**src/rtl/mc_host_arb.sv**
```systemverilog
// mc_host_arb: two-requester round-robin arbiter in front of the single host
// port of the HyperRAM memory controller. The winning requester's command is
// registered and presented to the controller; write/read data is routed to and
// from the owner and counted so the port is released at transaction end.
module mc_host_arb #(
  parameter int unsigned BURST_WORDS = 8,
  parameter int unsigned CNT_W       = 4
) (
  input  logic        clk,
  input  logic        rst,

  input  logic        m0_req,
  input  logic        m0_rwn,
  input  logic        m0_burst,
  input  logic [31:0] m0_addr,
  output logic        m0_ack,
  input  logic [1:0]  m0_txm,
  input  logic [15:0] m0_txd,
  output logic        m0_txd_ack,
  output logic [15:0] m0_rxd,
  output logic        m0_rxd_vld,

  input  logic        m1_req,
  input  logic        m1_rwn,
  input  logic        m1_burst,
  input  logic [31:0] m1_addr,
  output logic        m1_ack,
  input  logic [1:0]  m1_txm,
  input  logic [15:0] m1_txd,
  output logic        m1_txd_ack,
  output logic [15:0] m1_rxd,
  output logic        m1_rxd_vld,

  output logic        mc_req,
  output logic        mc_rwn,
  output logic        mc_burst,
  output logic [31:0] mc_addr,
  input  logic        mc_ack,
  output logic [1:0]  mc_txm,
  output logic [15:0] mc_txd,
  input  logic        mc_txd_ack,
  input  logic [15:0] mc_rxd,
  input  logic        mc_rxd_vld,

  output logic        owner,
  output logic        busy,
  output logic        proto_err
);

  localparam logic [1:0] IDLE = 2'd0;
  localparam logic [1:0] CMD  = 2'd1;
  localparam logic [1:0] XFER = 2'd2;

  localparam logic [CNT_W-1:0] CNT_BURST  = CNT_W'(BURST_WORDS);
  localparam logic [CNT_W-1:0] CNT_SINGLE = CNT_W'(1);

  logic [1:0]       state;
  logic             last;
  logic             owner_q;
  logic [CNT_W-1:0] cnt;
  logic             proto_err_q;
  logic             rwn_q;
  logic             burst_q;
  logic [31:0]      addr_q;

  logic             gnt_vld;
  logic             gnt;
  logic             gnt_rwn;
  logic             gnt_burst;
  logic [31:0]      gnt_addr;

  logic             wr_ev;
  logic             rd_ev;
  logic             data_ev;
  logic             bad_ev;

  // Round-robin grant decision and selection of the winner's command fields.
  always_comb begin
    gnt_vld = m0_req | m1_req;
    if (m0_req && m1_req) begin
      gnt = ~last;
    end else begin
      gnt = m1_req;
    end
    gnt_rwn   = gnt ? m1_rwn   : m0_rwn;
    gnt_burst = gnt ? m1_burst : m0_burst;
    gnt_addr  = gnt ? m1_addr  : m0_addr;
  end

  // Classify controller data events: only direction-matching events in XFER count.
  always_comb begin
    wr_ev   = (state == XFER) && !rwn_q && mc_txd_ack;
    rd_ev   = (state == XFER) &&  rwn_q && mc_rxd_vld;
    data_ev = wr_ev | rd_ev;
    bad_ev  = (mc_ack && (state != CMD)) ||
              (mc_txd_ack && !wr_ev) ||
              (mc_rxd_vld && !rd_ev);
  end

  // Arbitration FSM, registered command and word counter.
  always_ff @(posedge clk) begin
    if (rst) begin
      state   <= IDLE;
      last    <= 1'b1;
      owner_q <= 1'b0;
      cnt     <= '0;
      rwn_q   <= 1'b1;
      burst_q <= 1'b0;
      addr_q  <= '0;
    end else begin
      case (state)
        IDLE: begin
          if (gnt_vld) begin
            owner_q <= gnt;
            last    <= gnt;
            rwn_q   <= gnt_rwn;
            burst_q <= gnt_burst;
            addr_q  <= gnt_addr;
            cnt     <= gnt_burst ? CNT_BURST : CNT_SINGLE;
            state   <= CMD;
          end
        end
        CMD: begin
          if (mc_ack) begin
            state <= XFER;
          end
        end
        XFER: begin
          if (data_ev) begin
            if (cnt == CNT_SINGLE) begin
              state <= IDLE;
            end else begin
              cnt <= cnt - CNT_SINGLE;
            end
          end
        end
        default: state <= IDLE;
      endcase
    end
  end

  // Sticky protocol-violation flag; only reset clears it.
  always_ff @(posedge clk) begin
    if (rst) begin
      proto_err_q <= 1'b0;
    end else if (bad_ev) begin
      proto_err_q <= 1'b1;
    end
  end

  // Route handshakes and write data between the owner and the controller.
  always_comb begin
    m0_ack     = 1'b0;
    m1_ack     = 1'b0;
    m0_txd_ack = 1'b0;
    m1_txd_ack = 1'b0;
    m0_rxd_vld = 1'b0;
    m1_rxd_vld = 1'b0;
    mc_txd     = '0;
    mc_txm     = '0;

    if (state == CMD && mc_ack) begin
      m0_ack = ~owner_q;
      m1_ack =  owner_q;
    end
    if (wr_ev) begin
      m0_txd_ack = ~owner_q;
      m1_txd_ack =  owner_q;
    end
    if (rd_ev) begin
      m0_rxd_vld = ~owner_q;
      m1_rxd_vld =  owner_q;
    end
    if (state != IDLE) begin
      mc_txd = owner_q ? m1_txd : m0_txd;
      mc_txm = owner_q ? m1_txm : m0_txm;
    end
  end

  assign m0_rxd    = mc_rxd;
  assign m1_rxd    = mc_rxd;

  assign mc_req    = (state == CMD);
  assign mc_rwn    = rwn_q;
  assign mc_burst  = burst_q;
  assign mc_addr   = addr_q;

  assign owner     = owner_q;
  assign busy      = (state != IDLE);
  assign proto_err = proto_err_q;

endmodule

```
**config.mk**
```make
export PLATFORM = asap7
export DESIGN_NAME = mc_host_arb
export DESIGN_NICKNAME = d
export VERILOG_FILES = /design/src/rtl/mc_host_arb.sv
export SDC_FILE = /design/constraint.sdc
export NUM_CORES = 1
export LEC_CHECK = 0
export BUFFER_PORTS_ARGS = -buffer_cell BUFx2_ASAP7_75t_R
export CAP_MARGIN = 5
export CORE_MARGIN = 2
export CORE_UTILIZATION = 32
export CORNER = BC
export CTS_CLUSTER_SIZE = 28
export DETAILED_ROUTE_END_ITERATION = 8
export MAX_ROUTING_LAYER = M5
export SETUP_SLACK_MARGIN = 40.0
export SYNTH_ARGS = -nofsm -noshare
export SYNTH_HDL_FRONTEND = slang
export SYNTH_SLANG_ARGS = --single-unit
```
**constraint.sdc**
```tcl
# times in ps, capacitances in fF
create_clock -name clk -period 210 [get_ports clk]
set_input_delay 10.5 -clock clk [delete_from_list [all_inputs] [get_ports clk]]
set_output_delay 10.5 -clock clk [all_outputs]
set_load 2 [all_outputs]
```
==> results.md, run 1 <==
- Register area share after synthesis: 0.296
- Status: finished, final reports clean
- Final setup vio count: 0
- Tmin final: 185 ps
- Layout area overhead: 41.2%
- Reg clk slew, reported paths: 18 ps
- Worst VDD drop: 7080 uV
- Critical path startpoint category: flip-flop
- Synth cell types: 25
- Number of I/O pins: 221
- DPL Wire Length: 1000 um
- Fin crit share: 0.879
- P per Cell Area: 21000 mW/mm2
- Detailed Route WL: 1290 um
- Final Power: 1260 uW
- DR WL M4: 218 um
- CTS Buffer Depth: 2
- Critical R2R Launch: state[0]
- Via-to-Cell Ratio: 6.04
- Commonest non-fill, non-tap cells in the layout: BUFx2 (203), AND2x2 (72), AO21x1 (55), INVx1 (45), DFFHQNx1 (40)
- Top cells by area, synth: DFFHQNx1 (30%), AND2x2 (15%), AO21x1 (11%)
- Die Footprint: 240 um2
- DRT Pass-1 Iters: 2
- Worst r2r dst: cnt[0]
- Post-route cell area: 59.8 um2
- Final hold violation count: 0
- Critical Path AT: 174 ps
- H-tree depth: 2
- Worst Skew: 1.83 ps
- Vias: 3968
- N_diodes: 0
- Max Freq: 5420 MHz
- CP endpoint: mc_txm[1]
- Max-slew violation count: 0
- Min-Delay Path Class: in2reg
- Mean post-synth cell area: 0.108 um2
- Clk root buf: BUFx4
- Nets: 699
- Skew-Pair Late Insertion Delay: 42 ps
- Nature of the critical path endpoint: output pin
- Synth top area share: 0.296
- Post-Syn Area: 42.3 um2
- Reg2reg path depth: 7
- Initial drt markers: 96
- Routability cong.: 0.624
- Max FO, Critical Path: 23
- Die W: 15.5 um
- Worst Path Class, Setup: reg2out
- DIE HEIGHT: 15.5 um
- DP Area: 53.6 um2
- WL/cell: 1.96 um
- Rel. slew slack: 0.761
- Unrepaired setup endpoints after global routing: true
- Vias in the first global route: 3747
- Yosys Warn Count: 1
- FP Rows: 42
- Post-synthesis register bit count: 43
- Cells after Synth: 393
- GRT Total Usage: 0.0785
- Port bufs: 172
- TNS Setup: 0 ps
- CTS tree: built
- TritonCTS Buffers: 5
- Syn Nets: 520
- Largest net degree at the start of global routing: 36
- M2 WL: 484 um
- WP data required: 200 ps
- Setup slack, reg-to-reg: 33 ps
- Slew @ Worst Pin: 76.4 ps
- Initial core utilization: 0.326
- Max_cap viols: 0
- Worst Setup SP: owner
- DRT antenna net count: 0
- CTS sink cnt: 43
- Leakage Power: 0.0388 uW
- Commonest non-fill, non-tap cell in the layout: BUFx2
- First-pass GRT wire length: 1880 um
- Post-synth top area cell: DFFHQNx1
- Total gr overflow: 0
- Post-route DRC violation count: 0
- M3 wire len: 489 um
- Fraction of layout instances using a drive strength above 1: 0.628
- Core ar.: 130 um2
[power breakdown]
group | switching [uW] | internal, uW | total [uW] | leakage, uW
combinational | 259 | 315 | 573 | 0.0307
clock | 103 | 153 | 256 | 0.00107
sequential | 41.4 | 387 | 429 | 0.00696
total | 403 | 855 | 1260 | 0.0388
[per-layer routing]
| metal | track usage | vias up | share of wire |
|---|---|---|---|
| M1 | - | 1615 | - |
| M6 | - | 0 | 0 |
| M7 | - | - | 0 |
| M3 | 0.0953 | 278 | 0.38 |
| M2 | 0.123 | 1954 | 0.38 |
| M5 | 0.0291 | 0 | 0.074 |
| M4 | 0.0541 | 121 | 0.17 |
[state kept, by name, summed over array words and instances, names as in the netlist]
register / flops
mc_rwn: 1
mc_burst: 1
owner: 1
cnt: 4
state: 2
proto_err: 1
last: 1
mc_addr: 32
[cell usage after synthesis]
cell	n
AO21x1	55
OR3x1	3
OR2x2	1
AND4x1	3
AOI221x1	1
AOI211x1	2
OA211x2	35
OR3x2	1
AND3x1	12
NOR2x1	4
AO32x1	4
AO221x1	2
BUFx2	50
AND2x2	74
NAND2x2	1
BUFx6f	2
OR4x1	2
INVx1	47
INVx2	2
OAI21x1	6
DFFHQNx1	43
BUFx3	6
AOI21x1	1
OA21x2	1
NAND2x1	35
[kinds of logic after synthesis]
kind of cell,after synthesis,share of synthesized area
AOI/OAI and AO/OA,107,0.263
buffers and inverters,107,0.157
and+or+nand+nor,136,0.284
DFF,43,0.296
[per-stage QoR]
stage / setup slack, ps / util / std cells / hold slack, ps
after CTS: 26.1 / 0.451 / 647 / 0.122
after global placement: 28.0 / 0.413 / 598 / 21.1
final: 25.3 / 0.460 / 657 / 1.11
after detailed placement: 25.3 / 0.413 / 598 / 21.1
after global routing: 18.8 / 0.460 / 657 / 0.0835
after floorplan: 50.2 / - / 393 / 16.4
[critical path: stages (launching register included)]
cell and delay, ps:
DFFHQNx1 45, INVx2 25, AO21x1 25, AND2x2 14, BUFx2 15
[timing repair]
item	CTS	global route
resized for setup	21	11
cloned	1	1
hold endpoints to repair	31	6
pin swaps	3	6
hold buffers	30	6
setup endpoints to repair	33	60
setup buffers	10	3
[cell type report]
class / count / area [um2]
sequential: 43 / 12.6
multi-input combinational: 244 / 23.6
tap: 84 / 2.45
timing repair buffer: 229 / 17.7
fill: 664 / 70.0
inverter: 49 / 2.23
clock buffer: 8 / 1.21
[how the worst min path moves through the flow]
stage | start | to | cells past startpoint
floorplan | mc_ack | state[0] | 2
global placement | mc_rxd[13] | m0_rxd[13] | 0
detailed placement | mc_rxd[13] | m0_rxd[13] | 0
CTS | m0_addr[6] | mc_addr[6] | 3
global route | m0_addr[25] | mc_addr[25] | 3
finish | m0_addr[9] | mc_addr[9] | 3
No activity file was read; power rests on OpenSTA's default activity.
==> run 2, diff against run 1 <==
--- a/config.mk
+++ b/config.mk
@@ -10,9 +10,11 @@
 export CORE_MARGIN = 2
 export CORE_UTILIZATION = 32
 export CORNER = BC
+export CTS_BUF_LIST = BUFx4_ASAP7_75t_R BUFx8_ASAP7_75t_R BUFx16f_ASAP7_75t_R
 export CTS_CLUSTER_SIZE = 28
 export DETAILED_ROUTE_END_ITERATION = 8
 export MAX_ROUTING_LAYER = M5
+export PLACE_DENSITY = 0.66
 export SETUP_SLACK_MARGIN = 40.0
 export SYNTH_ARGS = -nofsm -noshare
 export SYNTH_HDL_FRONTEND = slang
==> constraint.sdc (replaced) <==
# times in ps, capacitances in fF
create_clock -name clk -period 150 [get_ports clk]
set_input_delay 7.5 -clock clk [delete_from_list [all_inputs] [get_ports clk]]
set_output_delay 7.5 -clock clk [all_outputs]
set_load 2 [all_outputs]
==> run 2 against run 1 <==
Against the previous run: the flow now finishes with violations (negative setup slack); sequential cell count did not move; worst setup slack worse by 61 ps; clock power shrank 7%; sequential power rose by 36%; clock skew up 0.73 ps; clock-buffer cell count decreased by 2; utilization rose by 6.9 points; critical path depth increased by 1; sequential share of layout area fell by 2.8 points; first-iteration DRC count is 6.3% higher; routed wire length grew 10%; global-route usage grew 1.2 points.
==> results.md, run 2 (same netlist as run 1, synthesis figures left out) <==
- DP Area: 56.1 um2 (+4.7%)
- Port bufs: 172 (unchanged)
- Core ar.: 130 um2 (unchanged)
- Max_cap viols: 0 (unchanged)
- Min-Delay Path Class: in2reg
- Leakage Power: 0.0497 uW (+28%)
- Worst Skew: 2.56 ps (+0.729 ps)
- Layout area overhead: 62.3%
- Sequential cell area: 12.6 um2 (-0.23%)
- Post-route DRC violation count: 0 (unchanged)
- CTS Buffer Depth: 2 (unchanged)
- Worst VDD drop: 7480 uV (+5.6%)
- Total gr overflow: 0 (unchanged)
- DRT antenna net count: 0 (unchanged)
- Net Sw Frac: 0.327 (+0.00675)
- Commonest non-fill, non-tap cells in the layout: BUFx2 (150), BUFx3 (121), AND2x2 (63), AO21x1 (55), INVx1 (44)
- Slew @ Worst Pin: 66.4 ps (-10.1 ps)
- TritonCTS Buffers: 5 (unchanged)
- Max Freq: 5400 MHz
- DIE HEIGHT: 15.5 um (unchanged)
- Worst Path Class, Setup: reg2out
- FP Rows: 42 (unchanged)
- Skew-Pair Late Insertion Delay: 42 ps (about the same)
- P per Cell Area: 27900 mW/mm2 (+33%)
- Min Hold Slack: 1.99 ps (+0.873 ps)
- First-pass GRT wire length: 2180 um (+16%)
- Max FO, Critical Path: 8 (-65%)
- Reg2reg path depth: 7 (unchanged)
- Vias: 4369 (+10%)
- Clock network power share: 0.124 (-0.079)
- H-tree depth: 2 (unchanged)
- Internal: 1290 uW (+51%)
- Filler instances: 687 (+3.5%)
- Die W: 15.5 um (unchanged)
- Routability cong.: 0.609 (-2.5%)
- CTS sink cnt: 43 (unchanged)
- M2 WL: 522 um (+7.9%)
- Final Worst Setup Slack: -35.2 ps (-60.6 ps)
- Hold path depth: 4 (+1)
- Finished Layout Cells: 731 (+11%)
- Largest register FFs: 32 (unchanged)
- Unrepaired setup endpoints after global routing: true
- Status: finished with violations
- Critical Path AT: 178 ps (+4 ps)
- Final setup vio count: 69 (+69)
- WP data required: 143 ps (-57 ps)
- Tmin final: 185 ps
- Vias in the first global route: 4407 (+18%)
- Commonest non-fill, non-tap cell in the layout: BUFx2
- Nets: 774 (+11%)
- Largest net degree at the start of global routing: 26 (-28%)
- Initial core utilization: 0.326 (unchanged)
- DRT Pass-1 Iters: 2 (unchanged)
- Critical path startpoint category: flip-flop
- N_diodes: 0 (unchanged)
- WL/cell: 1.95 um (-0.77%)
- GRT Total Usage: 0.0908 (+0.0122)
- Reg clk slew, reported paths: 18 ps (about the same)
- Number of I/O pins: 221 (unchanged)
- Post-route cell area: 68.7 um2 (+15%)
- Detailed Route WL: 1420 um (+10%)
- Initial drt markers: 102 (+6.3%)
- CTS tree: built
- Clk root buf: BUFx4
- Sequential Power Share: 0.305 (-0.036)
- Final hold violation count: 0 (unchanged)
- Nature of the critical path endpoint: output pin
- Max-slew violation count: 0 (unchanged)
- Sw Pwr: 627 uW (+56%)
- DR WL M4: 181 um (-17%)
- DPL Wire Length: 1040 um (+3.3%)
- Gate power share: 0.571 (+0.115)
- Via-to-Cell Ratio: 5.98 (-1.0%)
- Rel. slew slack: 0.793 (+0.0314)
- M3 wire len: 589 um (+20%)
- Multi-input logic area: 24.4 um2 (+3.5%)
- Failing checks: negative setup slack
- Fraction of layout instances using a drive strength above 1: 0.675 (+0.0472)
- Inst Count DP: 620 (+3.7%)
- Fin crit share: 1.23
- Die Footprint: 240 um2 (unchanged)
==> run 2: cell types whose count changed in the layout (fill, tap and decap cells not counted), sizes merged <==
cell and change:
BUF +72, OA21 -1, OAI21 +1, INV +2
==> run 2: cell type report <==
type	instances	share of cell area
multi-input cells	244	0.355
clock inverters	1	0.00106
inverters	49	0.0346
repair buffers	303	0.381
repair inverters	1	0.00127
well taps	84	0.0356
clock buffers	6	0.00891
flip-flops and latches	43	0.183
==> run 2: final timing paths <==
check | start | slack (ps) | endpoint
hold reg to reg | cnt[1] | 50 | cnt[1]
setup reg to reg | state[1] | -20 | mc_addr[31]
setup / recovery | owner | -35 | mc_txd[12]
hold / removal | m0_burst | 2 | mc_burst
==> run 2: repair_timing <==
item | 4_1_cts | 5_1_grt
setup buffers | 46 | 9
setup endpoints to repair | 105 | 105
resized for setup | 111 | 16
hold endpoints to repair | 39 | 1
pin swaps | 19 | 12
hold buffers | 36 | 1
gates cloned | 12 | 0
==> run 2: metal layers <==
| metal | part of all wire | global-route usage | vias up |
|---|---|---|---|
| M1 | - | - | 1764 |
| M4 | 0.13 | 0.0408 | 132 |
| M5 | 0.090 | 0.0366 | 0 |
| M7 | 0 | - | - |
| M6 | 0 | - | 0 |
| M3 | 0.41 | 0.129 | 297 |
| M2 | 0.37 | 0.137 | 2176 |
==> run 2: critical path, cell delays in order, from the launching register on <==
cell	delay, ps
DFFHQNx2	54
BUFx6f	20
AND2x2	16
AO21x1	16
AND2x2	14
BUFx3	13
==> run 2: power groups by stage <==
stage,registers [uW],clock network [uW],logic (uW)
3_3_place_gp,610,0,773
4_1_cts,585,243,1050
6_report,585,238,1100
5_1_grt,589,253,1140
2_1_floorplan,606,0,576
3_5_place_dp,610,0,778
==> run 2: stage by stage <==
| stage | power [uW] | utilization | worst slack [ps] | setup TNS, ps |
|---|---|---|---|---|
| 6_report | 1920 | 0.529 | -35.2 | -1444 |
| 5_1_grt | 1980 | 0.529 | -41.1 | -1839 |
| 4_1_cts | 1880 | 0.516 | -33.2 | -1369 |
| 3_5_place_dp | 1390 | 0.432 | -14.5 | -240 |
| 3_3_place_gp | 1380 | 0.432 | -12.2 | -168 |
| 2_1_floorplan | 1180 | - | -7.72 | -167 |
==> run 3, diff against run 2 <==
--- a/config.mk
+++ b/config.mk
@@ -15,6 +15,7 @@
 export DETAILED_ROUTE_END_ITERATION = 8
 export MAX_ROUTING_LAYER = M5
 export PLACE_DENSITY = 0.66
+export REMOVE_ABC_BUFFERS = 1
 export SETUP_SLACK_MARGIN = 40.0
 export SYNTH_ARGS = -nofsm -noshare
 export SYNTH_HDL_FRONTEND = slang
==> run 3 against run 2 <==
Against the previous run: the run still ends with negative setup slack unresolved; clock power is 7% higher; first-iteration DRC count grew 21%; hold slack gained 5.3 ps; critical endpoint is now mc_txd[5]; largest power group unchanged.
==> results.md, run 3 (same netlist as run 1, synthesis figures left out) <==
- Status: finished with violations
- Failing checks: negative setup slack
- Worst Skew: 1.78 ps (-0.784 ps)
- Post-route DRC violation count: 0 (unchanged)
- DPL Wire Length: 1100 um (+6.1%)
- Max Freq: 5480 MHz (+1.6%)
- Initial core utilization: 0.326 (unchanged)
- Critical R2R Launch: state[1]
- CTS tree: built
- Fin crit share: 1.22 (-0.0192)
- Rel. slew slack: 0.818 (+0.0251)
- Net Sw Frac: 0.335 (+0.00777)
- CTS Buffer Depth: 2 (unchanged)
- Via-to-Cell Ratio: 6.07 (+1.6%)
- Leakage Power: 0.0469 uW (-5.6%)
- DRT antenna net count: 0 (unchanged)
- Slew @ Worst Pin: 58.3 ps (-8.04 ps)
- Nature of the critical path endpoint: output pin
- Max-slew violation count: 0 (unchanged)
- P per Cell Area: 28300 mW/mm2 (+1.2%)
- Clk root buf: BUFx4
- Critical path startpoint category: flip-flop
- Max_cap viols: 0 (unchanged)
- Final Worst Setup Slack: -32.3 ps (+2.88 ps)
- Reg clk slew, reported paths: 21 ps (+2 ps)
- Sw Pwr: 631 uW (+0.53%)
- Largest net degree at the start of global routing: 34 (+31%)
- H-tree depth: 2 (unchanged)
- Detailed Route WL: 1510 um (+6.2%)
- Max FO, Critical Path: 23 (+15)
- M2 WL: 555 um (+6.3%)
- Internal: 1250 uW (-2.9%)
- Hold_sp: m1_addr[19]
- FP Rows: 42 (unchanged)
- Finished Layout Cells: 720 (-1.5%)
- N_diodes: 0 (unchanged)
- Nets: 762 (-1.6%)
- Die W: 15.5 um (unchanged)
- TritonCTS Buffers: 5 (unchanged)
- Vias in the first global route: 4387 (-0.45%)
- Worst Path Class, Setup: reg2out
- WL/cell: 2.10 um (+7.8%)
- Post-route cell area: 66.7 um2 (-3.0%)
- Min Hold Slack: 7.32 ps (+5.33 ps)
- Gate power share: 0.555 (-0.016)
- DP Area: 56.1 um2 (about the same)
- Clock network power share: 0.135 (+0.011)
- Top routing layer in use: M5
- DIE HEIGHT: 15.5 um (unchanged)
- Tmin final: 182 ps (-2.88 ps)
- Unrepaired setup endpoints after global routing: true
- Sequential Power Share: 0.311 (+0.006)
- M3 wire len: 583 um (-1.0%)
- Worst slack, placed: -12.6 ps (+1.85 ps)
- Layout area overhead: 57.5%
- Die Footprint: 240 um2 (unchanged)
- GRT Total Usage: 0.0939 (+0.00310)
- Min-Delay Path Class: in2reg
- Routability cong.: 0.609 (+0.13%)
- Total gr overflow: 0 (unchanged)
- Core ar.: 130 um2 (unchanged)
- Critical Path AT: 175 ps (-3 ps)
- Vias: 4373 (+0.092%)
- WP data required: 143 ps (about the same)
- Fraction of layout instances using a drive strength above 1: 0.665 (-0.0103)
- CTS sink cnt: 43 (unchanged)
- Largest register FFs: 32 (unchanged)
- DR WL M4: 294 um (+62%)
- First-pass GRT wire length: 2270 um (+3.9%)
- Number of I/O pins: 221 (unchanged)
- Port bufs: 172 (unchanged)
- TNS Setup: -1367 ps (+77.6 ps)
- Commonest non-fill, non-tap cells in the layout: BUFx2 (160), BUFx3 (104), AND2x2 (70), AO21x1 (55), INVx1 (46)
- DRT Pass-1 Iters: 4 (+2)
- Inst Count DP: 621 (+0.16%)
- Initial drt markers: 123 (+21%)
- Skew-Pair Late Insertion Delay: 42 ps (about the same)
- Final hold violation count: 0 (unchanged)
- Worst Setup SP: owner
- Commonest non-fill, non-tap cell in the layout: BUFx2
- Final setup vio count: 70 (+1.4%)
- Worst VDD drop: 8260 uV (+11%)
run 3: changes by cell type in the layout (fill, tap and decap cells not counted), moves of 6 or more:
cell	change
AND2x4	-7
AND2x2	+7
BUFx3	-17
BUFx2	+10
BUFx6f	-6
run 3: final timing paths:
path	slack, ps	cells after the start	endpoint
min reg2reg	49	2	proto_err
min	7	4	mc_addr[19]
max	-32	5	mc_txd[5]
max reg2reg	-19	7	state[1]
run 3: what timing repair did:
item | 4_1_cts | 5_1_grt
endpoints found under the hold margin | 38 | 1
hold buffers | 37 | 1
resized for setup | 73 | 20
gates cloned | 10 | 0
setup endpoints to repair | 105 | 105
setup buffers | 33 | 10
pin swaps | 27 | 9
run 3: stage by stage:
stage               utilization  power [uW]
floorplan                     -        1120
global placement          0.432        1390
detailed placement        0.432        1390
CTS                       0.501        1830
global route              0.514        1940
finish                    0.514        1880
run 3: final cells by class:
class | instances | area [um2]
clock buffers | 6 | 0.612
clock inverters | 2 | 0.146
fillers | 645 | 63.1
inverters | 49 | 2.20
multi-input cells | 244 | 23.9
flip-flops and latches | 43 | 12.6
well taps | 84 | 2.45
repair buffers | 292 | 24.8
run 3: per-layer routing:
metal	vias to the layer above	track usage
M1	1741	-
M2	2194	0.149
M3	328	0.120
M4	110	0.0688
M5	0	0.0207
M6	0	-
M7	-	-
run 3: power by group through the flow:
stage	Combinational (uW)	Sequential [uW]	Clock, uW
final	1050	585	254
after global routing	1090	590	264
after CTS	991	587	255
after detailed placement	786	607	0
after global placement	780	608	0
after floorplan	508	616	0
run 3: worst max-delay path: stages, from the launching register on:
cell      delay, ps
DFFHQNx1         46
INVx1            11
BUFx6f           17
AO21x1           21
AND2x2           14
BUFx2            15
